$ cat src/rtl/lsu_axil.sv
// -----------------------------------------------------------------------------
// lsu_axil -- load/store unit for the nano_rv32i core.
//
// Accepts one access at a time over a valid/ready request port and returns a
// single-cycle response pulse. Each access is routed by address either to the
// local data RAM (byte-lane strobes, fixed read latency) or to an MMIO window
// reached through an AXI4-Lite master. Loads are lane-extracted and sign/zero
// extended. Misaligned accesses, illegal funct3 and SLVERR/DECERR responses
// complete with rsp_err_o set and zero data.
//
// Ports
//   clk_i, rst_n_i                 clock, synchronous active-low reset
//   req_valid_i / req_ready_o      request handshake (ready only while idle)
//   req_we_i, funct3_i, addr_i,
//   wdata_i                        access descriptor (store data right-aligned)
//   rsp_valid_o, rsp_rdata_o,
//   rsp_err_o                      one-cycle completion, no backpressure
//   d_we_o, d_rd_o, d_wdata_o,
//   d_rdata_i                      data RAM port
//   m_aw*, m_w*, m_b*, m_ar*, m_r* AXI4-Lite master channels
//
// All outputs are registered: the combinational block computes the value each
// output takes in the next state, and the sequential block stores it.
// -----------------------------------------------------------------------------
module lsu_axil #(
   parameter logic [31:0] MMIO_BASE = 32'h3000_0000,
   parameter logic [31:0] MMIO_MASK = 32'hFF00_0000,
   parameter int unsigned RAM_LAT   = 1
) (
   input  logic        clk_i,
   input  logic        rst_n_i,
   input  logic        req_valid_i,
   output logic        req_ready_o,
   input  logic        req_we_i,
   input  logic [2:0]  funct3_i,
   input  logic [31:0] addr_i,
   input  logic [31:0] wdata_i,
   output logic        rsp_valid_o,
   output logic [31:0] rsp_rdata_o,
   output logic        rsp_err_o,
   output logic [3:0]  d_we_o,
   output logic [3:0]  d_rd_o,
   output logic [31:0] d_wdata_o,
   input  logic [31:0] d_rdata_i,
   output logic [31:0] m_awaddr_o,
   output logic        m_awvalid_o,
   input  logic        m_awready_i,
   output logic [31:0] m_wdata_o,
   output logic [3:0]  m_wstrb_o,
   output logic        m_wvalid_o,
   input  logic        m_wready_i,
   input  logic [1:0]  m_bresp_i,
   input  logic        m_bvalid_i,
   output logic        m_bready_o,
   output logic [31:0] m_araddr_o,
   output logic        m_arvalid_o,
   input  logic        m_arready_i,
   input  logic [31:0] m_rdata_i,
   input  logic [1:0]  m_rresp_i,
   input  logic        m_rvalid_i,
   output logic        m_rready_o
);

   typedef enum logic [2:0] {
      ST_IDLE     = 3'd0,
      ST_RAM      = 3'd1,
      ST_AXI_AW_W = 3'd2,
      ST_AXI_B    = 3'd3,
      ST_AXI_AR   = 3'd4,
      ST_AXI_R    = 3'd5,
      ST_RESP     = 3'd6
   } state_t;

   localparam logic [2:0] RAM_LAT_C = 3'(RAM_LAT);

   // Byte-lane strobe for an access of the given size at lane offset sh.
   function automatic logic [3:0] f_strobe(input logic [2:0] f3, input logic [1:0] sh);
      case (f3)
         3'b000, 3'b100: f_strobe = 4'b0001 << sh;
         3'b001, 3'b101: f_strobe = 4'b0011 << sh;
         3'b010:         f_strobe = 4'b1111;
         default:        f_strobe = 4'b0000;
      endcase
   endfunction

   // Store data replicated across lanes so the strobes pick the right bytes.
   function automatic logic [31:0] f_lane_wdata(input logic [2:0] f3, input logic [31:0] wd);
      case (f3)
         3'b000:  f_lane_wdata = {4{wd[7:0]}};
         3'b001:  f_lane_wdata = {2{wd[15:0]}};
         default: f_lane_wdata = wd;
      endcase
   endfunction

   // Misalignment or an encoding that is not valid for this direction.
   function automatic logic f_acc_err(input logic we, input logic [2:0] f3, input logic [1:0] a);
      logic illegal;
      logic mis;
      case (f3)
         3'b000:  begin illegal = 1'b0; mis = 1'b0;  end
         3'b001:  begin illegal = 1'b0; mis = a[0];  end
         3'b010:  begin illegal = 1'b0; mis = |a;    end
         3'b100:  begin illegal = we;   mis = 1'b0;  end
         3'b101:  begin illegal = we;   mis = a[0];  end
         default: begin illegal = 1'b1; mis = 1'b0;  end
      endcase
      f_acc_err = illegal | mis;
   endfunction

   // Shift the addressed lane down and extend it to 32 bits.
   function automatic logic [31:0] f_load_ext(input logic [2:0] f3, input logic [1:0] sh,
                                              input logic [31:0] raw);
      logic [31:0] s;
      s = raw >> {sh, 3'b000};
      case (f3)
         3'b000:  f_load_ext = {{24{s[7]}}, s[7:0]};
         3'b001:  f_load_ext = {{16{s[15]}}, s[15:0]};
         3'b010:  f_load_ext = s;
         3'b100:  f_load_ext = {24'h00_0000, s[7:0]};
         3'b101:  f_load_ext = {16'h0000, s[15:0]};
         default: f_load_ext = 32'h0000_0000;
      endcase
   endfunction

   // Request-side decode, only meaningful in the accept cycle.
   logic        is_mmio_s;
   logic        acc_err_s;
   logic [3:0]  strb_s;
   logic [31:0] wdata_lane_s;

   assign is_mmio_s    = ((addr_i & MMIO_MASK) == MMIO_BASE);
   assign acc_err_s    = f_acc_err(req_we_i, funct3_i, addr_i[1:0]);
   assign strb_s       = f_strobe(funct3_i, addr_i[1:0]);
   assign wdata_lane_s = f_lane_wdata(funct3_i, wdata_i);

   // State and registered request fields.
   state_t      state_r,   state_nxt_s;
   logic        we_r,      we_nxt_s;
   logic [2:0]  funct3_r,  funct3_nxt_s;
   logic [1:0]  sh_r,      sh_nxt_s;
   logic [2:0]  cnt_r,     cnt_nxt_s;

   // Output registers.
   logic        req_ready_r, req_ready_nxt_s;
   logic        rsp_valid_r, rsp_valid_nxt_s;
   logic [31:0] rsp_rdata_r, rsp_rdata_nxt_s;
   logic        rsp_err_r,   rsp_err_nxt_s;
   logic [3:0]  d_we_r,      d_we_nxt_s;
   logic [3:0]  d_rd_r,      d_rd_nxt_s;
   logic [31:0] d_wdata_r,   d_wdata_nxt_s;
   logic [31:0] awaddr_r,    awaddr_nxt_s;
   logic        awvalid_r,   awvalid_nxt_s;
   logic [31:0] m_wdata_r,   m_wdata_nxt_s;
   logic [3:0]  wstrb_r,     wstrb_nxt_s;
   logic        wvalid_r,    wvalid_nxt_s;
   logic        bready_r,    bready_nxt_s;
   logic [31:0] araddr_r,    araddr_nxt_s;
   logic        arvalid_r,   arvalid_nxt_s;
   logic        rready_r,    rready_nxt_s;

   // Next-state and next-output computation.
   always_comb begin
      state_nxt_s     = state_r;
      we_nxt_s        = we_r;
      funct3_nxt_s    = funct3_r;
      sh_nxt_s        = sh_r;
      cnt_nxt_s       = cnt_r;
      req_ready_nxt_s = 1'b0;
      rsp_valid_nxt_s = 1'b0;
      rsp_rdata_nxt_s = 32'h0000_0000;
      rsp_err_nxt_s   = 1'b0;
      d_we_nxt_s      = 4'b0000;
      d_rd_nxt_s      = 4'b0000;
      d_wdata_nxt_s   = d_wdata_r;
      awaddr_nxt_s    = awaddr_r;
      awvalid_nxt_s   = 1'b0;
      m_wdata_nxt_s   = m_wdata_r;
      wstrb_nxt_s     = wstrb_r;
      wvalid_nxt_s    = 1'b0;
      bready_nxt_s    = 1'b0;
      araddr_nxt_s    = araddr_r;
      arvalid_nxt_s   = 1'b0;
      rready_nxt_s    = 1'b0;

      case (state_r)
         ST_IDLE: begin
            if (req_valid_i) begin
               we_nxt_s     = req_we_i;
               funct3_nxt_s = funct3_i;
               sh_nxt_s     = addr_i[1:0];
               cnt_nxt_s    = 3'd0;
               if (acc_err_s) begin
                  // Rejected without touching RAM or the bus.
                  state_nxt_s     = ST_RESP;
                  rsp_valid_nxt_s = 1'b1;
                  rsp_err_nxt_s   = 1'b1;
               end else if (is_mmio_s) begin
                  if (req_we_i) begin
                     state_nxt_s   = ST_AXI_AW_W;
                     awaddr_nxt_s  = addr_i;
                     m_wdata_nxt_s = wdata_lane_s;
                     wstrb_nxt_s   = strb_s;
                     awvalid_nxt_s = 1'b1;
                     wvalid_nxt_s  = 1'b1;
                  end else begin
                     state_nxt_s   = ST_AXI_AR;
                     araddr_nxt_s  = addr_i;
                     arvalid_nxt_s = 1'b1;
                  end
               end else begin
                  state_nxt_s   = ST_RAM;
                  d_wdata_nxt_s = wdata_lane_s;
                  if (req_we_i) begin
                     d_we_nxt_s = strb_s;
                  end else begin
                     d_rd_nxt_s = strb_s;
                  end
               end
            end else begin
               req_ready_nxt_s = 1'b1;
            end
         end

         ST_RAM: begin
            // cnt_r counts RAM cycles; the strobe cycle is cnt_r == 0, so read
            // data is valid when cnt_r reaches the RAM latency.
            if (we_r) begin
               state_nxt_s     = ST_RESP;
               rsp_valid_nxt_s = 1'b1;
            end else if (cnt_r == RAM_LAT_C) begin
               state_nxt_s     = ST_RESP;
               rsp_valid_nxt_s = 1'b1;
               rsp_rdata_nxt_s = f_load_ext(funct3_r, sh_r, d_rdata_i);
            end else begin
               cnt_nxt_s = cnt_r + 3'd1;
            end
         end

         ST_AXI_AW_W: begin
            // AW and W complete independently; each valid drops after its own handshake.
            awvalid_nxt_s = awvalid_r & ~m_awready_i;
            wvalid_nxt_s  = wvalid_r & ~m_wready_i;
            if (!awvalid_nxt_s && !wvalid_nxt_s) begin
               state_nxt_s  = ST_AXI_B;
               bready_nxt_s = 1'b1;
            end else begin
               state_nxt_s  = ST_AXI_AW_W;
            end
         end

         ST_AXI_B: begin
            if (m_bvalid_i) begin
               state_nxt_s     = ST_RESP;
               rsp_valid_nxt_s = 1'b1;
               rsp_err_nxt_s   = (m_bresp_i != 2'b00);
            end else begin
               bready_nxt_s = 1'b1;
            end
         end

         ST_AXI_AR: begin
            if (m_arready_i) begin
               state_nxt_s  = ST_AXI_R;
               rready_nxt_s = 1'b1;
            end else begin
               arvalid_nxt_s = 1'b1;
            end
         end

         ST_AXI_R: begin
            if (m_rvalid_i) begin
               state_nxt_s     = ST_RESP;
               rsp_valid_nxt_s = 1'b1;
               if (m_rresp_i != 2'b00) begin
                  rsp_err_nxt_s = 1'b1;
               end else begin
                  rsp_rdata_nxt_s = f_load_ext(funct3_r, sh_r, m_rdata_i);
               end
            end else begin
               rready_nxt_s = 1'b1;
            end
         end

         ST_RESP: begin
            state_nxt_s     = ST_IDLE;
            req_ready_nxt_s = 1'b1;
         end

         default: begin
            state_nxt_s     = ST_IDLE;
            req_ready_nxt_s = 1'b1;
         end
      endcase
   end

   // State, request and output registers with synchronous reset.
   always_ff @(posedge clk_i) begin
      if (!rst_n_i) begin
         state_r     <= ST_IDLE;
         we_r        <= 1'b0;
         funct3_r    <= 3'b000;
         sh_r        <= 2'b00;
         cnt_r       <= 3'd0;
         req_ready_r <= 1'b1;
         rsp_valid_r <= 1'b0;
         rsp_rdata_r <= 32'h0000_0000;
         rsp_err_r   <= 1'b0;
         d_we_r      <= 4'b0000;
         d_rd_r      <= 4'b0000;
         d_wdata_r   <= 32'h0000_0000;
         awaddr_r    <= 32'h0000_0000;
         awvalid_r   <= 1'b0;
         m_wdata_r   <= 32'h0000_0000;
         wstrb_r     <= 4'b0000;
         wvalid_r    <= 1'b0;
         bready_r    <= 1'b0;
         araddr_r    <= 32'h0000_0000;
         arvalid_r   <= 1'b0;
         rready_r    <= 1'b0;
      end else begin
         state_r     <= state_nxt_s;
         we_r        <= we_nxt_s;
         funct3_r    <= funct3_nxt_s;
         sh_r        <= sh_nxt_s;
         cnt_r       <= cnt_nxt_s;
         req_ready_r <= req_ready_nxt_s;
         rsp_valid_r <= rsp_valid_nxt_s;
         rsp_rdata_r <= rsp_rdata_nxt_s;
         rsp_err_r   <= rsp_err_nxt_s;
         d_we_r      <= d_we_nxt_s;
         d_rd_r      <= d_rd_nxt_s;
         d_wdata_r   <= d_wdata_nxt_s;
         awaddr_r    <= awaddr_nxt_s;
         awvalid_r   <= awvalid_nxt_s;
         m_wdata_r   <= m_wdata_nxt_s;
         wstrb_r     <= wstrb_nxt_s;
         wvalid_r    <= wvalid_nxt_s;
         bready_r    <= bready_nxt_s;
         araddr_r    <= araddr_nxt_s;
         arvalid_r   <= arvalid_nxt_s;
         rready_r    <= rready_nxt_s;
      end
   end

   assign req_ready_o = req_ready_r;
   assign rsp_valid_o = rsp_valid_r;
   assign rsp_rdata_o = rsp_rdata_r;
   assign rsp_err_o   = rsp_err_r;
   assign d_we_o      = d_we_r;
   assign d_rd_o      = d_rd_r;
   assign d_wdata_o   = d_wdata_r;
   assign m_awaddr_o  = awaddr_r;
   assign m_awvalid_o = awvalid_r;
   assign m_wdata_o   = m_wdata_r;
   assign m_wstrb_o   = wstrb_r;
   assign m_wvalid_o  = wvalid_r;
   assign m_bready_o  = bready_r;
   assign m_araddr_o  = araddr_r;
   assign m_arvalid_o = arvalid_r;
   assign m_rready_o  = rready_r;

endmodule
$ cat config.mk
export PLATFORM = asap7
export DESIGN_NAME = lsu_axil
export DESIGN_NICKNAME = d
export VERILOG_FILES = /design/src/rtl/lsu_axil.sv
export SDC_FILE = /design/constraint.sdc
export NUM_CORES = 1
export LEC_CHECK = 0
export BUFFER_PORTS_ARGS = -buffer_cell BUFx4_ASAP7_75t_R
export CORE_ASPECT_RATIO = 0.6
export CORE_MARGIN = 1
export CORE_UTILIZATION = 50
export CORNER = TC
export DETAILED_ROUTE_END_ITERATION = 16
export PLACE_DENSITY = 0.75
export SLEW_MARGIN = 20
export SYNTH_ARGS = -nofsm -noshare
export SYNTH_HDL_FRONTEND = slang
export SYNTH_SLANG_ARGS = --single-unit
$ cat constraint.sdc
# times in ps, capacitances in fF
create_clock -name clk_i -period 925 [get_ports clk_i]
set_input_delay 92.5 -clock clk_i [delete_from_list [all_inputs] [get_ports clk_i]]
set_output_delay 92.5 -clock clk_i [all_outputs]
set_load 2 [all_outputs]
Yosys cells after proc, flatten, opt, wreduce, memory -nomap -nowiden:

Index checks and enable logic that the tools add are counted.
W data, S select, Z words.

* output and inout port bits: 180
* logic and storage cells: 139
* register bits: 192
* input bits: 144

* add/sub/neg operators: 1
* shift operators: 4
* eq/ne operators: 22
* multiplexer cells: 57
* bitwise logic cells: 11
* reduce and logical (&&, ||, !) cells: 23

Operators with widths (count)
* $pmux W32 S5: 2
* $mux W32: 4
* $pmux W32 S2: 2
* $shr A32 B5 Y32: 2
* $mux W3: 12
* $mux W1: 24
* $eq A3 B3 Y1 const B: 6
* $pmux W3 S6: 1
* $pmux W1 S2: 8
* $reduce_and A5 Y1: 3
* $eq A3 B1 Y1 const B: 4
* $eq A3 B2 Y1 const B: 4
* $ne A2 B2 Y1 const B: 6
* $pmux W4 S3: 1
* $reduce_or A6 Y1: 2
* $logic_not A3 Y1: 3
* $eq A8 B6 Y1 const B: 1
* $not A1 Y1: 8
* $reduce_and A4 Y1: 2
* $reduce_or A2 Y1: 4
* $pmux W3 S2: 1
* $reduce_bool A2 Y1: 3
* $reduce_or A5 Y1: 1
* $pmux W1 S4: 1
* other kinds (11): 13

Logic depth before layout (Yosys ltp):

Gate-level depths: netlist of the first run.

* depth in word-level cells: 7
* mapped depth: 10
* gate-level depth less buffers: 6

Worst setup path after synthesis of the first run:

No wires, ideal clock.

* kind: input-to-reg
* start point: input addr_i[27]
* end point: register awvalid_r, in the netlist m_awvalid_o
* path buffers: 4
* data arrival time: 350.9 ps
* path slack: 553.6 ps
* data required time: 904.5 ps
* cell stages on the path: 10
* library setup time: 20.5 ps
* cells stage by stage: OR4x1 -> OR4x1 -> BUFx6f -> OR3x1 -> BUFx6f -> OR2x2 -> BUFx6f -> BUFx12f -> NAND2x1 -> AND4x2

* longest elaborated chain between the ends: 5

Ends and longest elaborated chain
* start: declaration: RTL line 36 `input logic [31:0] addr_i,`
* $eq A8 B6 Y1: RTL line 131 `assign is_mmio_s = ((addr_i & MMIO_MASK) == MMIO_BASE);`
* $mux W1: RTL line 197 `end else if (is_mmio_s) begin`
* $mux W1: RTL line 192 `if (acc_err_s) begin`
* $mux W1: RTL line 187 `if (req_valid_i) begin`
* $pmux W1 S2: RTL line 185 `case (state_r)`
* end signal: assignment: RTL line 334 `awvalid_r <= awvalid_nxt_s;`
* end: declaration: RTL line 152 `logic awvalid_r, awvalid_nxt_s;`

No other way between the ends.
A chain may end at the register's enable or synchronous reset.

Worst setup path in the final report of the first run:

* start point: register sh_r[1]
* end point: register rsp_rdata_r[23], in the netlist rsp_rdata_o[23]

* longest elaborated chain between the ends: 5
* elaborated cells on any way between the ends: 9
* classes of those cells: shift (2); mux (7)

Ends and longest elaborated chain
* start: declaration: RTL line 140 `logic [1:0] sh_r, sh_nxt_s;`
* start signal: assignment: RTL line 324 `sh_r <= sh_nxt_s;`
* $shr A32 B5 Y32: RTL line 114 `s = raw >> {sh, 3'b000};`
* $pmux W32 S5: RTL line 115 `case (f3)`
* $mux W32, on equally long branches: RTL line 274, 230
* $mux W32, on equally long branches: RTL line 271, 227
* $pmux W32 S2 (*): RTL line 185
* end signal: assignment: RTL line 328 `rsp_rdata_r <= rsp_rdata_nxt_s;`
* end: declaration: RTL line 146 `logic [31:0] rsp_rdata_r, rsp_rdata_nxt_s;`

Every way passes the cells marked *; elsewhere a longest branch is shown, timed or not.

==> results.sh, run 1 <==
export IMPL_status="finished clean"
export IMPL_grt_pass1_wl_um=5610
export IMPL_cts_clk_slew_worst_paths_ps=16
export IMPL_fin_crit_sh_pct=59.0
export IMPL_grt_pass1_vias=10171
export IMPL_finalClockSkew_ps=5.81
export IMPL_via_per_inst=7.63
export IMPL_io_pins=324
export IMPL_placementRows=47
export IMPL_power_density_mw_per_mm2=4330
export IMPL_wl_m2_um=1530
export IMPL_n_antenna_cell=0
export IMPL_first_pass_iters=4
export IMPL_yosysMostFrequentCell="INVx1"
export IMPL_arrival_ps=618
export IMPL_critPathKind="flop to flop"
export IMPL_cts_resized=0
export IMPL_yosysUniqueCellTypes=29
export IMPL_gr_total_overflow=0
export IMPL_die_area_um2=350
export IMPL_rsz0062_at_grt="no"
export IMPL_synth_common_cells="210 x INVx1, 192 x DFFHQNx1, 142 x AO21x1"
export IMPL_ir_worst_vdd_v=0.00245
export IMPL_cts_sinks=192
export IMPL_setup_worst_path_end_class="flop"
export IMPL_gp_congestion=0.604
export IMPL_finalCriticalPeriod_ps=545
export IMPL_cp_cell_sequence="INVx1 -> AOI21x1 -> AOI211x1 -> OA21x2 -> AO21x1 -> OA21x2"
export IMPL_wl_um=3780
export IMPL_whs_ps=46.4
export IMPL_path_buf_inv=1
export IMPL_chipHeight_um=14.9
export IMPL_cp_start_kind="flop"
export IMPL_yosysSeqAreaShare_pct=40.4
export IMPL_place_hpwl_um=2830
export IMPL_drv_cap=0
export IMPL_fin_cells=1533
export IMPL_async_reset_ff_share_pct=0
export IMPL_cp_top_family="compound AO/OA/AOI/OAI gates"
export IMPL_route_m3_wl_um=1420
export IMPL_cts_tree="done"
export IMPL_placed_cells=1499
export IMPL_cts_root_buf="BUFx8"
export IMPL_hold_path_class="input pin to flop"
export IMPL_power_leakage_nw=195
export IMPL_dr_wl_m4_um=604
export IMPL_vias=11692
export IMPL_first_iter_violations=283
export IMPL_finalHoldViolations=0
export IMPL_timing_fmax_mhz=1830
export IMPL_groute_usage_overall_pct=12.6
export IMPL_post_route_util_pct=65.3
export IMPL_synth_nets=1310
export IMPL_synth_area_top_cells="DFFHQNx1 40%, OA211x2 11%, AO21x1 9.0%"
export IMPL_clockBufferDepth=2
export IMPL_core_um2=272
export IMPL_timing_setup_tns_ps=0
export IMPL_dieWidth_um=23.5
export IMPL_cts_buffers_inserted=17
export IMPL_slew_viol_final=0
export IMPL_wire_per_inst_um=2.47
export IMPL_synthesis_area_um2=139
export IMPL_critPathMaxFanout=33
export IMPL_synth_top_area_share_pct=40.4
export IMPL_postCtsSetupBuffers=0
export IMPL_yosys_area_top_type="DFFHQNx1"
export IMPL_initial_core_util_pct=51.0
export IMPL_required_ps=998
export IMPL_yosys_warnings=1
export IMPL_grt_max_degree=90
export IMPL_tightest_slew_ps=245
export IMPL_numPortBuffers=323
export IMPL_synthFlopType="DFFHQNx1"
export IMPL_cts_hold_buf=0
export IMPL_ys_ff_latch=192
export IMPL_finalSetupViolCount=0
export IMPL_drive_gt1_share_pct=45.2
export IMPL_syn_to_final_growth_pct=28.1
export IMPL_h_tree_depth=4
export IMPL_cp_slowest_cell="DFFHQNx1"
export IMPL_fin_nets=1570
export IMPL_fin_area_um2=178
export IMPL_syn_area_per_cell_um2=0.119
export IMPL_max_stage_delay_ps=140
export IMPL_drc=0
export IMPL_slew_headroom_pct=23.5
export IMPL_dpl_cell_area_um2=168
export IMPL_clk_insertion_delay_late_ps=79
export IMPL_synthesis_instances=1166
export IMPL_cp_common_cell="OA21x2"
export IMPL_antenna_left=0
area by class of cell:
type	count	area (um^2)
Clock buffer	23	7.06
Tap cell	94	2.74
Sequential cell	192	56.0
Inverter	210	9.20
Timing Repair Buffer	333	34.4
Multi-Input combinational cell	672	66.2
Fill cell	1438	94.4
Clock inverter	9	1.97
cells in the final DEF (no fill, tap or decap), types with 18 or more instances in the layout:
| cell type | n |
|---|---|
| DFFHQNx1 | 192 |
| NAND2x1 | 45 |
| AND3x1 | 55 |
| OR3x1 | 60 |
| OA21x2 | 37 |
| BUFx16f | 18 |
| OA211x2 | 132 |
| BUFx4 | 323 |
| AO21x1 | 142 |
| AO22x1 | 34 |
| AND2x2 | 98 |
| INVx1 | 209 |
report_power, final:
group | switching [W] | internal [W] | leakage [nW]
Clock | 0.000112 | 0.000171 | 12.6
Sequential | 0.0000139 | 0.000268 | 42.1
Combinational | 0.0000981 | 0.000106 | 140
logic make-up after synthesis:
| kind of cell | after synthesis | share of synthesized area (%) |
|---|---|---|
| compound gates | 371 | 28.4 |
| buf+inv | 302 | 11.9 |
| simple gates | 298 | 19.0 |
| flops | 192 | 40.4 |
| xor+xnor | 2 | 0.231 |
| fa+ha+maj | 1 | 0.0946 |
path summary, 6_finish.rpt:
kind                      to      startpoint  slack [ps]  cells past startpoint
min                d_we_o[2]        req_we_i          46                      2
min reg2reg   m_araddr_o[29]  m_araddr_o[29]          54                      1
max          rsp_rdata_o[23]         sh_r[1]         380                      6
max reg2reg  rsp_rdata_o[23]         sh_r[1]         380                      6
stage by stage:
stage               setup WS [ps]  power, W
finish                        380  0.000770
global route                  355  0.000786
CTS                           389  0.000768
detailed placement            347  0.000492
global placement              351  0.000490
floorplan                     554  0.000447
state kept, by name, summed over array words and instances, names as in the netlist, 2 cells and up:
register     count
m_wstrb_o        4
m_wdata_o       32
state_r          3
sh_r             2
d_wdata_o       32
funct3_r         3
m_araddr_o      32
rsp_rdata_o     32
d_we_o           4
d_rd_o           4
m_awaddr_o      32
cnt_r            3
per-layer routing:
layer | track usage (%) | part of all wire (%) | vias up
M7 | 0 | 0 | -
M6 | 0 | 0 | 0
M5 | 5.03 | 6.1 | 0
M4 | 6.60 | 16 | 237
M3 | 18.8 | 37 | 1074
M2 | 32.6 | 40 | 5939
M1 | - | - | 4442
No activity file was read; power rests on OpenSTA's default activity.
==> inputs of run 2 (changes only) <==
clock period = 510 ps   (was 925 ps; I/O delays follow)
==> results.sh, run 2 (synthesis results as in run 1) <==
export IMPL_grt_pass1_wl_um=5760
export IMPL_cts_sinks=192
export IMPL_cp_start_kind="flop"
export IMPL_status="finished clean"
export IMPL_vias=11808
export IMPL_dr_wl_m4_um=622
export IMPL_power_density_mw_per_mm2=7570
export IMPL_fin_nets=1577
export IMPL_tightest_slew_ps=168
export IMPL_dieWidth_um=23.5
export IMPL_cts_hold_buf=0
export IMPL_finalCriticalPeriod_ps=410
export IMPL_fillers=1436
export IMPL_initial_core_util_pct=51.0
export IMPL_finalClockSkew_ps=7.60
export IMPL_cts_root_buf="BUFx8"
export IMPL_n_antenna_cell=0
export IMPL_core_um2=272
export IMPL_syn_to_final_growth_pct=27.1
export IMPL_drive_gt1_share_pct=45.5
export IMPL_wl_m2_um=1540
export IMPL_timing_setup_tns_ps=0
export IMPL_setup_worst_path_end_class="flop"
export IMPL_h_tree_depth=4
export IMPL_cts_clk_slew_worst_paths_ps=15
export IMPL_route_m3_wl_um=1470
export IMPL_p_seq_share_pct=37.4
export IMPL_via_per_inst=7.67
export IMPL_switchingPower_w=0.000403
export IMPL_dpl_cell_area_um2=169
export IMPL_gp_congestion=0.610
export IMPL_place_hpwl_um=2920
export IMPL_finalHoldViolations=0
export IMPL_groute_usage_overall_pct=13.0
export IMPL_combPwrFrac_pct=29.1
export IMPL_sw_frac_of_total_pct=30.2
export IMPL_wl_um=3870
export IMPL_arrival_ps=474
export IMPL_drc=0
export IMPL_wire_per_inst_um=2.51
export IMPL_slew_viol_final=0
export IMPL_power_leakage_nw=192
export IMPL_first_pass_iters=4
export IMPL_io_pins=324
export IMPL_finalSetupViolCount=0
export IMPL_layout_commonest_cell="BUFx4"
export IMPL_grt_max_degree=82
export IMPL_first_iter_violations=334
export IMPL_numPortBuffers=323
export IMPL_hold_path_class="input pin to flop"
export IMPL_grt_pass1_vias=10364
export IMPL_rsz0062_at_grt="no"
export IMPL_slew_headroom_pct=47.5
export IMPL_cts_buffers_inserted=17
export IMPL_gr_total_overflow=0
export IMPL_cts_tree="done"
export IMPL_clk_insertion_delay_late_ps=81
export IMPL_fin_area_um2=176
export IMPL_fin_crit_sh_pct=80.5
export IMPL_required_ps=573
export IMPL_antenna_left=0
export IMPL_die_area_um2=350
export IMPL_placementRows=47
export IMPL_chipHeight_um=14.9
export IMPL_critPathKind="flop to flop"
export IMPL_critPathMaxFanout=25
export IMPL_drv_cap=0
export IMPL_clockBufferDepth=2
export IMPL_mostFrequentLayoutCells="323 x BUFx4, 209 x INVx1, 192 x DFFHQNx1"
export IMPL_intPower_w=0.000932
export IMPL_postCtsSetupBuffers=0
export IMPL_cts_resized=0
export IMPL_pwr_share_clk_pct=33.5
export IMPL_timing_fmax_mhz=2440
export IMPL_ir_worst_vdd_v=0.00488
## run 2: power groups by stage
stage	Sequential, W	Combinational, W	Clock, W
after floorplan	0.000511	0.000300	0
after global placement	0.000513	0.000381	0
after detailed placement	0.000513	0.000383	0
after CTS	0.000500	0.000384	0.000451
after global routing	0.000499	0.000403	0.000464
final	0.000499	0.000389	0.000448
## run 2: worst max-delay path, cell delays in order, from the launching register on
cell	delay [ps]
DFFHQNx1	82
INVx1	63
AND3x1	46
AND3x1	93
AO21x1	69
OA21x2	38
## run 2: cell type report
class                   instances  area, um^2  area share (%)
repair buffers                340        34.6            19.6
well taps                      94        2.74            1.55
inverters                     210        9.20            5.22
clock inverters                11        1.79            1.02
multi-input cells             672        66.2            37.6
clock buffers                  21        5.77            3.28
flip-flops and latches        192        56.0            31.8
## run 2: path summary, 6_finish.rpt
kind / start / endpoint / slack, ps / depth (start not counted)
worst max-delay path: state_r[0] / rsp_rdata_o[18] / 100 / 5
worst min-delay path: req_we_i / d_we_o[2] / 5 / 2
worst max register to register: state_r[0] / rsp_rdata_o[18] / 100 / 5
worst min register to register: m_araddr_o[28] / m_araddr_o[28] / 55 / 1
## run 2: metrics by stage
stage                     instances  hold slack, ps  util, %  setup slack [ps]  power (W)
after detailed placement       1508            55.0     62.0               102   0.000896
after floorplan                1166            52.1        -               180   0.000811
after global routing           1540            1.17     64.8              83.5    0.00137
after global placement         1508            54.2     62.0               104   0.000894
final                          1540            4.54     64.8              99.6    0.00134
after CTS                      1540            1.69     64.8              99.9    0.00133
## run 2: metal layers
metal	up-vias	GRT usage [%]	part of all wire, %
M1	4456	-	-
M2	6030	33.4	40
M3	1081	19.7	38
M4	235	6.61	16
M5	4	5.27	6.0
M6	2	0	0.026
M7	-	0	0.077
